### src/rtl/btn_events.sv
// Button gesture decoder: turns the debounced active-low button level into
// single-cycle press / click / long / repeat / release pulses plus a held level.
module btn_events #(
    parameter int CNT_W    = 25,
    parameter int LONG_T   = 25175000,
    parameter int REPEAT_T = 5035000
) (
    input  logic clk,
    input  logic rst_n,
    input  logic btn_n,
    output logic press_p,
    output logic click_p,
    output logic long_p,
    output logic rep_p,
    output logic rel_p,
    output logic held
);

    typedef enum logic [1:0] {
        ST_WAIT    = 2'd0,
        ST_IDLE    = 2'd1,
        ST_PRESSED = 2'd2,
        ST_REPEAT  = 2'd3
    } state_t;

    localparam logic [CNT_W-1:0] LONG_LAST   = CNT_W'(LONG_T - 1);
    localparam logic [CNT_W-1:0] REPEAT_LAST = CNT_W'(REPEAT_T - 1);

    state_t           state_q, state_d;
    logic [CNT_W-1:0] cnt_q, cnt_d;
    logic             press_q, press_d;
    logic             click_q, click_d;
    logic             long_q, long_d;
    logic             rep_q, rep_d;
    logic             rel_q, rel_d;
    logic             held_q, held_d;

    always_ff @(posedge clk or negedge rst_n) begin
        if (!rst_n) begin
            state_q <= ST_WAIT;
            cnt_q   <= '0;
            press_q <= 1'b0;
            click_q <= 1'b0;
            long_q  <= 1'b0;
            rep_q   <= 1'b0;
            rel_q   <= 1'b0;
            held_q  <= 1'b0;
        end else begin
            state_q <= state_d;
            cnt_q   <= cnt_d;
            press_q <= press_d;
            click_q <= click_d;
            long_q  <= long_d;
            rep_q   <= rep_d;
            rel_q   <= rel_d;
            held_q  <= held_d;
        end
    end

    // The state itself remembers the previous button level, so no separate
    // edge detector is needed.
    always_comb begin
        state_d = state_q;
        cnt_d   = cnt_q;
        press_d = 1'b0;
        click_d = 1'b0;
        long_d  = 1'b0;
        rep_d   = 1'b0;
        rel_d   = 1'b0;

        unique case (state_q)
            ST_WAIT: begin
                if (btn_n) state_d = ST_IDLE;
            end
            ST_IDLE: begin
                if (!btn_n) begin
                    press_d = 1'b1;
                    cnt_d   = '0;
                    state_d = ST_PRESSED;
                end
            end
            ST_PRESSED: begin
                if (btn_n) begin
                    click_d = 1'b1;
                    rel_d   = 1'b1;
                    state_d = ST_IDLE;
                end else if (cnt_q == LONG_LAST) begin
                    long_d  = 1'b1;
                    cnt_d   = '0;
                    state_d = ST_REPEAT;
                end else begin
                    cnt_d = cnt_q + CNT_W'(1);
                end
            end
            ST_REPEAT: begin
                if (btn_n) begin
                    rel_d   = 1'b1;
                    state_d = ST_IDLE;
                end else if (cnt_q == REPEAT_LAST) begin
                    rep_d = 1'b1;
                    cnt_d = '0;
                end else begin
                    cnt_d = cnt_q + CNT_W'(1);
                end
            end
            default: state_d = ST_WAIT;
        endcase

        held_d = (state_d == ST_PRESSED) || (state_d == ST_REPEAT);
    end

    assign press_p = press_q;
    assign click_p = click_q;
    assign long_p  = long_q;
    assign rep_p   = rep_q;
    assign rel_p   = rel_q;
    assign held    = held_q;

endmodule

### config.mk
export PLATFORM = asap7
export DESIGN_NAME = btn_events
export DESIGN_NICKNAME = d
export VERILOG_FILES = /design/src/rtl/btn_events.sv
export SDC_FILE = /design/constraint.sdc
export NUM_CORES = 1
export LEC_CHECK = 0
export BUFFER_PORTS_ARGS = -buffer_cell BUFx2_ASAP7_75t_R
export CAP_MARGIN = 20
export CORE_MARGIN = 1.5
export CORE_UTILIZATION = 35
export CORNER = WC
export CTS_BUF_LIST = BUFx4_ASAP7_75t_R
export DETAILED_ROUTE_END_ITERATION = 16
export SLEW_MARGIN = 15
export SYNTH_ARGS = -nofsm -noshare
export SYNTH_HDL_FRONTEND = slang
export SYNTH_SLANG_ARGS = --single-unit
### constraint.sdc
# times in ps, capacitances in fF
create_clock -name clk -period 530 [get_ports clk]
set_input_delay 53 -clock clk [delete_from_list [all_inputs] [get_ports clk]]
set_output_delay 53 -clock clk [all_outputs]
set_load 1 [all_outputs]
# Yosys cells after proc, flatten, opt, wreduce, memory -nomap -nowiden
# Cells that the tools add are included.
# totals
ff_bits,33
wordCells,47
# classes
add_sub_neg,1
eq_ne,10
muxes,22
reduce_logical,6
# op_table
op,n
$mux 25,5
$pmux 25 s3,1
$add 25x1->25 const B,1
$eq 25x23->1 const B,1
$eq 25x25->1 const B,1
$mux 1,11
$eq 2x2->1 const B,4
$mux 2,4
$ne 2x2->1 const B,3
$pmux 2 s3,1
$reduce_and 4->1,1
$reduce_or 2->1,2
$reduce_bool 3->1,1
$eq 2x1->1 const B,1
$logic_not 2->1,1
$logic_or 1x1->1,1

# Depth between registers and ports, before layout
# Gate-level depths: netlist (run 1).
# logic_depth
depth_word,6
mapped_depth,7
mapped_depth_nobuf,5

# Least setup slack after synthesis (run 1)
# Ideal clock, no wire load.
# synth_path
path_type,register to register
startpoint,register cnt_q[1]
endpoint,register cnt_q[21]
setup_time_ps,35.0
arrival_time_ps,405.2
required_time_ps,495.0
setup_slack_ps,89.7
stages_incl_launch_ff,7
cell_sequence,DFFASRHQNx1 -> BUFx6f -> OR4x1 -> OR5x1 -> OR3x1 -> OAI21x1 -> AND3x2
# synth_via
elab_chain_len,4
# synth_lines
element,line_no,rtl
start: declaration,30,"logic [CNT_W-1:0] cnt_q, cnt_d;"
start signal: assignment,50,cnt_q <= cnt_d;
"$add 25x1->25, or another cell as far along","92, 103",
"$mux 25, on equally long branches","99, 87",
"$mux 25, on equally long branches","96, 83",
$pmux 25 s3 (*),71,unique case (state_q)
# Every way passes the cells marked *; elsewhere a longest branch is shown, timed or not. The select of a mux whose other input is x is not followed.
# A chain may end at the register's enable or synchronous reset.

# Final worst setup path (run 1)
# Ends and elaborated chain as after synthesis.

==> results of run 1 <==
==> layout by cell type, fill, tap and decap left out, types with 10 or more instances in the layout <==
master       count
BUFx2           11
NOR2x2          10
OAI21x1         12
INVx1           18
OR3x1           14
TIEHIx1         32
DFFASRHQNx1     32
OR4x1           10
AND3x1          10
XNOR2x2         11
==> stage by stage <==
step | power, W | setup WS, ps | area [sq um] | utilization (%)
floorplan | 0.0000525 | 89.7 | 28.6 | -
global placement | 0.0000533 | 71.7 | 30.1 | 39.6
detailed placement | 0.0000535 | 62.6 | 30.1 | 39.6
CTS | 0.0000855 | 61.4 | 30.7 | 40.4
global route | 0.0000880 | 49.2 | 30.7 | 40.4
finish | 0.0000848 | 59.9 | 30.7 | 40.4
==> synthesized netlist by cell type, types with 2 or more instances <==
master       number
DFFASRHQNx1      32
INVx1            18
OR3x1            14
OAI21x1          12
XNOR2x2          11
AND3x1           10
NOR2x2           10
OR4x1            10
AND4x1            8
NOR2x1            8
OR2x2             7
NAND2x1           6
AND5x1            4
BUFx3             4
AND2x2            3
AO21x1            3
BUFx2             3
BUFx6f            3
NOR3x1            3
OR5x1             2
==> routing by layer <==
metal  part of all wire (%)  GRT usage, %  up-vias  wire, um
M1                        -             -      655         -
M2                       43          9.84      974       192
M3                       48          7.84       60       212
M4                      7.4          1.56       10        33
M5                      1.6          1.16        0         7
M6                        0             0        0         0
M7                        0             0        -         0
==> cell families (layout without fill, tap and decap cells) <==
logic type	Yosys count	after routing	synth area share [%]
AOI/OAI and AO/OA	19	19	8.45
other	1	32	0.161
xor gates and xnor gates	12	12	7.12
DFF	32	32	44.5
and+or+nand+nor	86	86	32.2
buffers and inverters	29	37	7.54
==> layout make-up <==
cell class | instances | area share (%)
inverters | 18 | 2.56
flip-flops and latches | 32 | 39.5
repair buffers | 12 | 2.99
clock buffers | 5 | 1.66
tie cells | 32 | 4.55
multi-input cells | 117 | 42.3
well taps | 64 | 6.07
clock inverters | 2 | 0.379
==> flip-flops by register name, summed over array words and instances, names as in the netlist <==
register,count
click_p,1
press_p,1
state_q,1
held,1
rep_p,1
cnt_q,25
rel_p,1
long_p,1
==> power groups by stage <==
| stage | registers, W | logic [W] | clock network [W] |
|---|---|---|---|
| 4_1_cts | 0.0000397 | 0.0000129 | 0.0000328 |
| 3_3_place_gp | 0.0000405 | 0.0000128 | 0 |
| 5_1_grt | 0.0000399 | 0.0000137 | 0.0000343 |
| 2_1_floorplan | 0.0000390 | 0.0000135 | 0 |
| 3_5_place_dp | 0.0000406 | 0.0000130 | 0 |
| 6_report | 0.0000397 | 0.0000129 | 0.0000322 |
==> how the worst max path moves through the flow <==
stage / from / endpoint / slack (ps) / cells past startpoint
after CTS: cnt_q[1]$_DFFE_PN0P_ / cnt_q[21]$_DFFE_PN0P_ / 61 / 5
final: cnt_q[1]$_DFFE_PN0P_ / cnt_q[21]$_DFFE_PN0P_ / 60 / 5
after global placement: cnt_q[1]$_DFFE_PN0P_ / cnt_q[21]$_DFFE_PN0P_ / 72 / 5
after detailed placement: cnt_q[1]$_DFFE_PN0P_ / cnt_q[21]$_DFFE_PN0P_ / 63 / 5
after global routing: cnt_q[1]$_DFFE_PN0P_ / cnt_q[21]$_DFFE_PN0P_ / 49 / 5
after floorplan: cnt_q[1]$_DFFE_PN0P_ / cnt_q[21]$_DFFE_PN0P_ / 90 / 6
==> flow_summary.ini, run 1 <==
[status]
status = complete, no violations

[sta]
max-slew-margin-rel_pct = 32.2
setup_viol = 0
min_period_over_period_pct = 88.7
final-hold-violation-count = 0
fmax_mhz = 2130
layout_min_cycle_time_ps = 470
drv_slew = 0
rsz0062_at_grt = no
worstMarginPinSlew_ps = 217
tns_ps = 0
skew_ps = 4.82
hold_slack_ps = 14.2

[logic_synthesis]
syn_area_sq_um = 27.3
ys_ff_latch = 32
synthFlopType = DFFASRHQNx1
syn_area_per_cell_sq_um = 0.152
yosysTopAreaCellShare_pct = 44.5
yosysTopAreaCell = DFFASRHQNx1
ys_top_cells_by_area = DFFASRHQNx1, XNOR2x2, NOR2x2, OAI21x1, OR3x1
ys_warn_count = 1
netlist_instances = 179
seq_area_frac_synth_pct = 44.5
yosys.cell_types.count = 28
async_flop_share_pct = 100

[clocking]
clkLatencyLatePin_ps = 78
tritoncts = done
cts_resized = 0
cts_setup_buffers = 0
clockBufferDepth = 2
cts.hold.buffers_added = 0
clkTransAtPathRegs_ps = 30
cts_buffers = 5
cts_root_buf = BUFx4
cts_max_level = 2
clock_sinks = 32

[placed_design]
gp_congestion = 0.521
hpwl_um = 336
dp_cells = 275
port_buffers = 8

[pwr]
ir_drop_mv = 0.796
p_seq_share_pct = 46.8
power.internal_w = 0.0000546
swShare_pct = 35.3
power_frac_clock_pct = 38.0
leakage_nw = 300
p_sw_w = 0.0000299
p_per_area_nw_per_um2 = 2760
p_comb_share_pct = 15.2

[setup_path]
criticalPathCategory = flop to flop
cp_max_fo = 6
crit_family = simple AND/OR/NAND/NOR gates
cp-end-kind = flop
cpMaxStageDelayCell = DFFASRHQNx1
crit-reg2reg-launch = cnt_q[1]$_DFFE_PN0P_
reg2reg_depth = 5
r2r_end = cnt_q[21]$_DFFE_PN0P_
rrSetupSlack_ps = 60
path_buf_inv = 0
critPathMaxStageDelay_ps = 130
worstPathArrival_ps = 521
worstPathCellList = OR4x1 > OR5x1 > OR3x1 > OAI21x1 > AND3x2
start_kind = flop
crit_required_ps = 581

[final_layout]
drive_gt1_share_pct = 24.3
diodes = 0
nFillCells = 388
multi_input_area_sq_um = 13.0
final_nets = 221
fin_cells = 282
regArea_sq_um = 12.1
syn2layout_area_growth_pct = 12.8

[flow_run]
maxCapViolCount = 0

[floorplanning]
die_x_um = 11.8
rows = 32
die_y_um = 11.8
core-area_sq_um = 76.0
num_io_pins = 9
start_util_pct = 35.8
die-area_sq_um = 140

[route]
postRouteAntennaNets = 0
drc = 0
wirelength_um = 445
drt_iter0_markers = 17
wl_per_cell_um = 1.58
firstDrtPassIters = 2
dr_total_vias = 1699
viasPerCell = 6.02

[global_route]
grt_use_total_pct = 4.16
grt_pass1_vias = 1555
grt_pass1_wl_um = 741
grt_overflow = 0
grt_max_degree = 33

[worst_hold_path]
hp-start = btn_n
holdPathEnd = click_p$_DFF_PN0_
holdCritPathClass = input pin to flop
holdPathStages = 2
Power figures use the tool's default switching activity.
==> run 2: changes to the inputs <==
--- a/config.mk
+++ b/config.mk
@@ -8,7 +8,7 @@
 export BUFFER_PORTS_ARGS = -buffer_cell BUFx2_ASAP7_75t_R
 export CAP_MARGIN = 20
 export CORE_MARGIN = 1.5
-export CORE_UTILIZATION = 35
+export CORE_UTILIZATION = 45
 export CORNER = WC
 export CTS_BUF_LIST = BUFx4_ASAP7_75t_R
 export DETAILED_ROUTE_END_ITERATION = 16
==> run 2 against run 1 <==
  * Hold slack lost 0.25 ps
  * Global-route usage grew 1.1 points
  * Setup slack gained 4.5 ps
  * Largest power group unchanged
  * Clock skew grew 0.31 ps
==> flow_summary.ini, run 2 (synthesis results as in run 1) <==
[setup_path]
reg2reg_depth = 5
worstPathArrival_ps = 516
criticalPathCategory = flop to flop
crit_required_ps = 580
cp-end-kind = flop
start_kind = flop
r2r_end = cnt_q[21]$_DFFE_PN0P_
crit-reg2reg-launch = cnt_q[1]$_DFFE_PN0P_
rrSetupSlack_ps = 64
cp_max_fo = 6

[route]
drc = 0
wirelength_um = 468
viasPerCell = 6.35
firstDrtPassIters = 2
wl_per_cell_um = 1.70
postRouteAntennaNets = 0
drt_iter0_markers = 21
dr_total_vias = 1753

[clocking]
tritoncts = done
cts_resized = 0
cts_max_level = 2
clockBufferDepth = 2
cts_setup_buffers = 0
cts.hold.buffers_added = 0
clkTransAtPathRegs_ps = 31
cts_root_buf = BUFx4
clock_sinks = 32
clkLatencyLatePin_ps = 78
cts_buffers = 5

[global_route]
grt_max_degree = 33
grt_pass1_vias = 1617
grt_use_total_pct = 5.30
grt_overflow = 0
grt_pass1_wl_um = 770

[worst_hold_path]
holdCritPathClass = input pin to flop
holdPathEnd = click_p$_DFF_PN0_
hp-start = btn_n
holdPathStages = 2

[final_layout]
fin_cells = 276
largest_reg_flops = 25
drive_gt1_share_pct = 25.0
top_register = cnt_q
syn2layout_area_growth_pct = 12.5
final_area_sq_um = 30.7
final_nets = 223
diodes = 0
mostFrequentLayoutCells = DFFASRHQNx1, TIEHIx1, INVx1

[floorplanning]
num_io_pins = 9
start_util_pct = 46.7
rows = 28
die_x_um = 10.8
die-area_sq_um = 116
core-area_sq_um = 58.4
die_y_um = 10.8

[pwr]
p_comb_share_pct = 14.9
power_frac_clock_pct = 39.4
p_sw_w = 0.0000296
swShare_pct = 34.1
power.internal_w = 0.0000567
p_total_w = 0.0000866
leakage_nw = 302
ir_drop_mv = 1.04
p_seq_share_pct = 45.7
p_per_area_nw_per_um2 = 2830

[sta]
tns_ps = 0
final-hold-violation-count = 0
fin_ws_ps = 64.4
rsz0062_at_grt = no
layout_min_cycle_time_ps = 466
skew_ps = 5.14
worstMarginPinSlew_ps = 222
min_period_over_period_pct = 87.8
max-slew-margin-rel_pct = 30.6
fmax_mhz = 2150
drv_slew = 0
setup_viol = 0

[placed_design]
dp_cells = 269
hpwl_um = 350
preCtsSetupSlack_ps = 67.5
dpl-instance-area_sq_um = 30.0
gp_congestion = 0.544
port_buffers = 8

[status]
status = complete, no violations

[flow_run]
maxCapViolCount = 0
==> run 2: cell types whose count changed in the layout (fill, tap and decap cells not counted) <==
cell,before,now
BUFx2,11,14
BUFx4,5,6
BUFx5,1,0
INVx2,2,1
==> run 2: stage by stage <==
stage | utilization [%] | hold WS (ps)
floorplan | - | 24.8
CTS | 52.5 | 13.2
finish | 52.5 | 13.9
detailed placement | 51.4 | 100
global route | 52.5 | 12.8
global placement | 51.4 | 99.7
==> run 2: worst max-delay path: stages (launching register included) <==
cell	delay [ps]
DFFASRHQNx1	130
OR4x1	78
OR5x1	91
OR3x1	72
OAI21x1	24
AND3x2	43
==> run 2: area by class of cell <==
class,instances,area (sq um)
sequential,32,12.1
clock buffer,6,0.612
multi-input combinational,117,13.0
timing repair buffer,14,1.02
inverter,18,0.787
tap,56,1.63
clock inverter,1,0.0583
fill,315,27.7
tie,32,1.40
==> run 2: per-layer routing <==
layer  wire (um)  vias to the layer above  track usage, %
M1             -                      659               -
M2           179                     1006            11.4
M3           247                       76            11.1
M4            33                       12            1.88
M5             7                        0            1.25
M6             0                        0               0
M7             0                        -               0
==> run 2: power by group through the flow <==
| stage | Combinational (W) | Sequential (W) | Clock, W |
|---|---|---|---|
| after floorplan | 0.0000135 | 0.0000390 | 0 |
| after global placement | 0.0000127 | 0.0000404 | 0 |
| after detailed placement | 0.0000129 | 0.0000405 | 0 |
| after CTS | 0.0000129 | 0.0000396 | 0.0000345 |
| after global routing | 0.0000137 | 0.0000398 | 0.0000362 |
| final | 0.0000129 | 0.0000396 | 0.0000341 |
==> run 2: worst max path at each step <==
stage                         start                     to  slack, ps
2_1_floorplan  cnt_q[1]$_DFFE_PN0P_  cnt_q[21]$_DFFE_PN0P_         90
3_3_place_gp   cnt_q[1]$_DFFE_PN0P_  cnt_q[21]$_DFFE_PN0P_         72
3_5_place_dp   cnt_q[1]$_DFFE_PN0P_  cnt_q[21]$_DFFE_PN0P_         67
4_1_cts        cnt_q[1]$_DFFE_PN0P_  cnt_q[21]$_DFFE_PN0P_         65
5_1_grt        cnt_q[1]$_DFFE_PN0P_  cnt_q[21]$_DFFE_PN0P_         54
6_report       cnt_q[1]$_DFFE_PN0P_  cnt_q[21]$_DFFE_PN0P_         64
==> run 3: changes to the inputs <==
--- a/config.mk
+++ b/config.mk
@@ -7,6 +7,7 @@
 export LEC_CHECK = 0
 export BUFFER_PORTS_ARGS = -buffer_cell BUFx2_ASAP7_75t_R
 export CAP_MARGIN = 20
+export CORE_ASPECT_RATIO = 1.25
 export CORE_MARGIN = 1.5
 export CORE_UTILIZATION = 45
 export CORNER = WC
@@ -16,3 +17,4 @@
 export SYNTH_ARGS = -nofsm -noshare
 export SYNTH_HDL_FRONTEND = slang
 export SYNTH_SLANG_ARGS = --single-unit
+export TNS_END_PERCENT = 30
==> run 3 against run 2 <==
  * Hold slack worse by 1.1 ps
  * Wire length is 6.6% lower
  * Non-clock buffer count is 1 lower
  * First-iteration DRC count is 120% higher
  * Power is 0.90% lower
  * Combinational power is 3% higher
  * Register-to-register slack worse by 4 ps
  * Clock skew is 0.14 ps higher
  * Critical path depth stayed put
  * Sequential power hardly changed
  * Maximum frequency is 0.77% lower
  * Largest power group unchanged
  * Highest routed layer unchanged
==> flow_summary.ini, run 3 (synthesis results as in run 1) <==
[worst_hold_path]
holdCritPathClass = input pin to flop
hp-start = btn_n
holdPathEnd = click_p$_DFF_PN0_
holdPathStages = 2

[placed_design]
port_buffers = 8
gp_congestion = 0.562
hpwl_um = 344
dpl-instance-area_sq_um = 30.2

[route]
drc = 0
postRouteAntennaNets = 0
route.m4.wl_um = 27
wl_m3_um = 237
firstDrtPassIters = 2
wirelength_um = 437
top_layer = M5
dr_total_vias = 1661
viasPerCell = 5.89
drt_iter0_markers = 47
wl_per_cell_um = 1.55
wl_m2_um = 163

[sta]
hold_slack_ps = 12.9
fmax_mhz = 2130
drv_slew = 0
rsz0062_at_grt = no
layout_min_cycle_time_ps = 469
min_period_over_period_pct = 88.5
skew_ps = 5.28
final-hold-violation-count = 0
max-slew-margin-rel_pct = 33.4
setup_viol = 0
worstMarginPinSlew_ps = 213
tns_ps = 0

[floorplanning]
start_util_pct = 47.1
rows = 31
num_io_pins = 9
die-area_sq_um = 117
die_x_um = 9.96
core-area_sq_um = 57.9
die_y_um = 11.7

[clocking]
tritoncts = done
clkLatencyLatePin_ps = 78
cts_resized = 0
cts_setup_buffers = 0
clock_sinks = 32
clkTransAtPathRegs_ps = 31
cts.hold.buffers_added = 0
cts_max_level = 2
cts_buffers = 5
cts_root_buf = BUFx4
clockBufferDepth = 2

[setup_path]
cp-end-kind = flop
worstPathArrival_ps = 519
rrSetupSlack_ps = 61
cp_max_fo = 6
reg2reg_depth = 5
start_kind = flop
criticalPathCategory = flop to flop
crit_required_ps = 580
crit-reg2reg-launch = cnt_q[1]$_DFFE_PN0P_
r2r_end = cnt_q[21]$_DFFE_PN0P_

[global_route]
grt_use_total_pct = 5.03
grt_max_degree = 33
grt_pass1_wl_um = 761
grt_pass1_vias = 1591
grt_overflow = 0

[final_layout]
largest_reg_flops = 25
final_area_sq_um = 30.8
mostFrequentLayoutCells = DFFASRHQNx1, TIEHIx1, INVx1
syn2layout_area_growth_pct = 13.2
top_register = cnt_q
diodes = 0
final_nets = 222
drive_gt1_share_pct = 25.0
nFillCells = 309

[flow_run]
maxCapViolCount = 0

[pwr]
ir_drop_mv = 0.964
leakage_nw = 303
p_per_area_nw_per_um2 = 2780
p_total_w = 0.0000858

[status]
status = complete, no violations
[run 3: changes by cell type in the layout (fill, tap and decap cells not counted), sizes merged]
cell | previous run | this run
INV | 19 | 21
BUF | 20 | 18
[run 3: worst max-delay path, cell delays in order, from the launching register on]
cell and delay, ps:
DFFASRHQNx1 131, OR4x1 79, OR5x1 91, OR3x1 72, OAI21x1 24, AND3x2 43
[run 3: where the power goes]
group	switching [W]	total (W)	internal [W]
clock	0.0000185	0.0000329	0.0000144
sequential	0.00000338	0.0000396	0.0000361
combinational	0.00000861	0.0000133	0.00000450
[run 3: area by class of cell]
type                    count  area [sq um]  share of cell area [%]
clock buffers               5         0.510                    1.65
clock inverters             3         0.175                   0.567
inverters                  18         0.787                    2.55
multi-input cells         117          13.0                    42.2
flip-flops and latches     32          12.1                    39.3
well taps                  62          1.81                    5.86
tie cells                  32          1.40                    4.54
repair buffers             13          1.01                    3.26
[run 3: per-stage QoR]
step           std cells  worst slack (ps)  utilization (%)
3_3_place_gp         274              69.1             52.1
6_report             282              60.8             53.3
5_1_grt              282              51.1             53.3
3_5_place_dp         274              63.8             52.1
4_1_cts              282              61.0             53.3
2_1_floorplan        210              89.7                -
[run 3: worst max-delay path by stage]
stage / from / endpoint / slack [ps] / cells past startpoint
5_1_grt: cnt_q[1]$_DFFE_PN0P_ / cnt_q[15]$_DFFE_PN0P_ / 51 / 6
2_1_floorplan: cnt_q[1]$_DFFE_PN0P_ / cnt_q[21]$_DFFE_PN0P_ / 90 / 6
6_report: cnt_q[1]$_DFFE_PN0P_ / cnt_q[21]$_DFFE_PN0P_ / 61 / 5
3_3_place_gp: cnt_q[1]$_DFFE_PN0P_ / cnt_q[21]$_DFFE_PN0P_ / 69 / 5
4_1_cts: cnt_q[1]$_DFFE_PN0P_ / cnt_q[21]$_DFFE_PN0P_ / 61 / 5
3_5_place_dp: cnt_q[1]$_DFFE_PN0P_ / cnt_q[21]$_DFFE_PN0P_ / 64 / 5
[run 3: layer usage]
layer  vias up  track usage [%]
M1         658                -
M2         929             10.8
M3          66             10.6
M4           8             1.46
M5           0             1.57
M6           0                0
M7           -                0
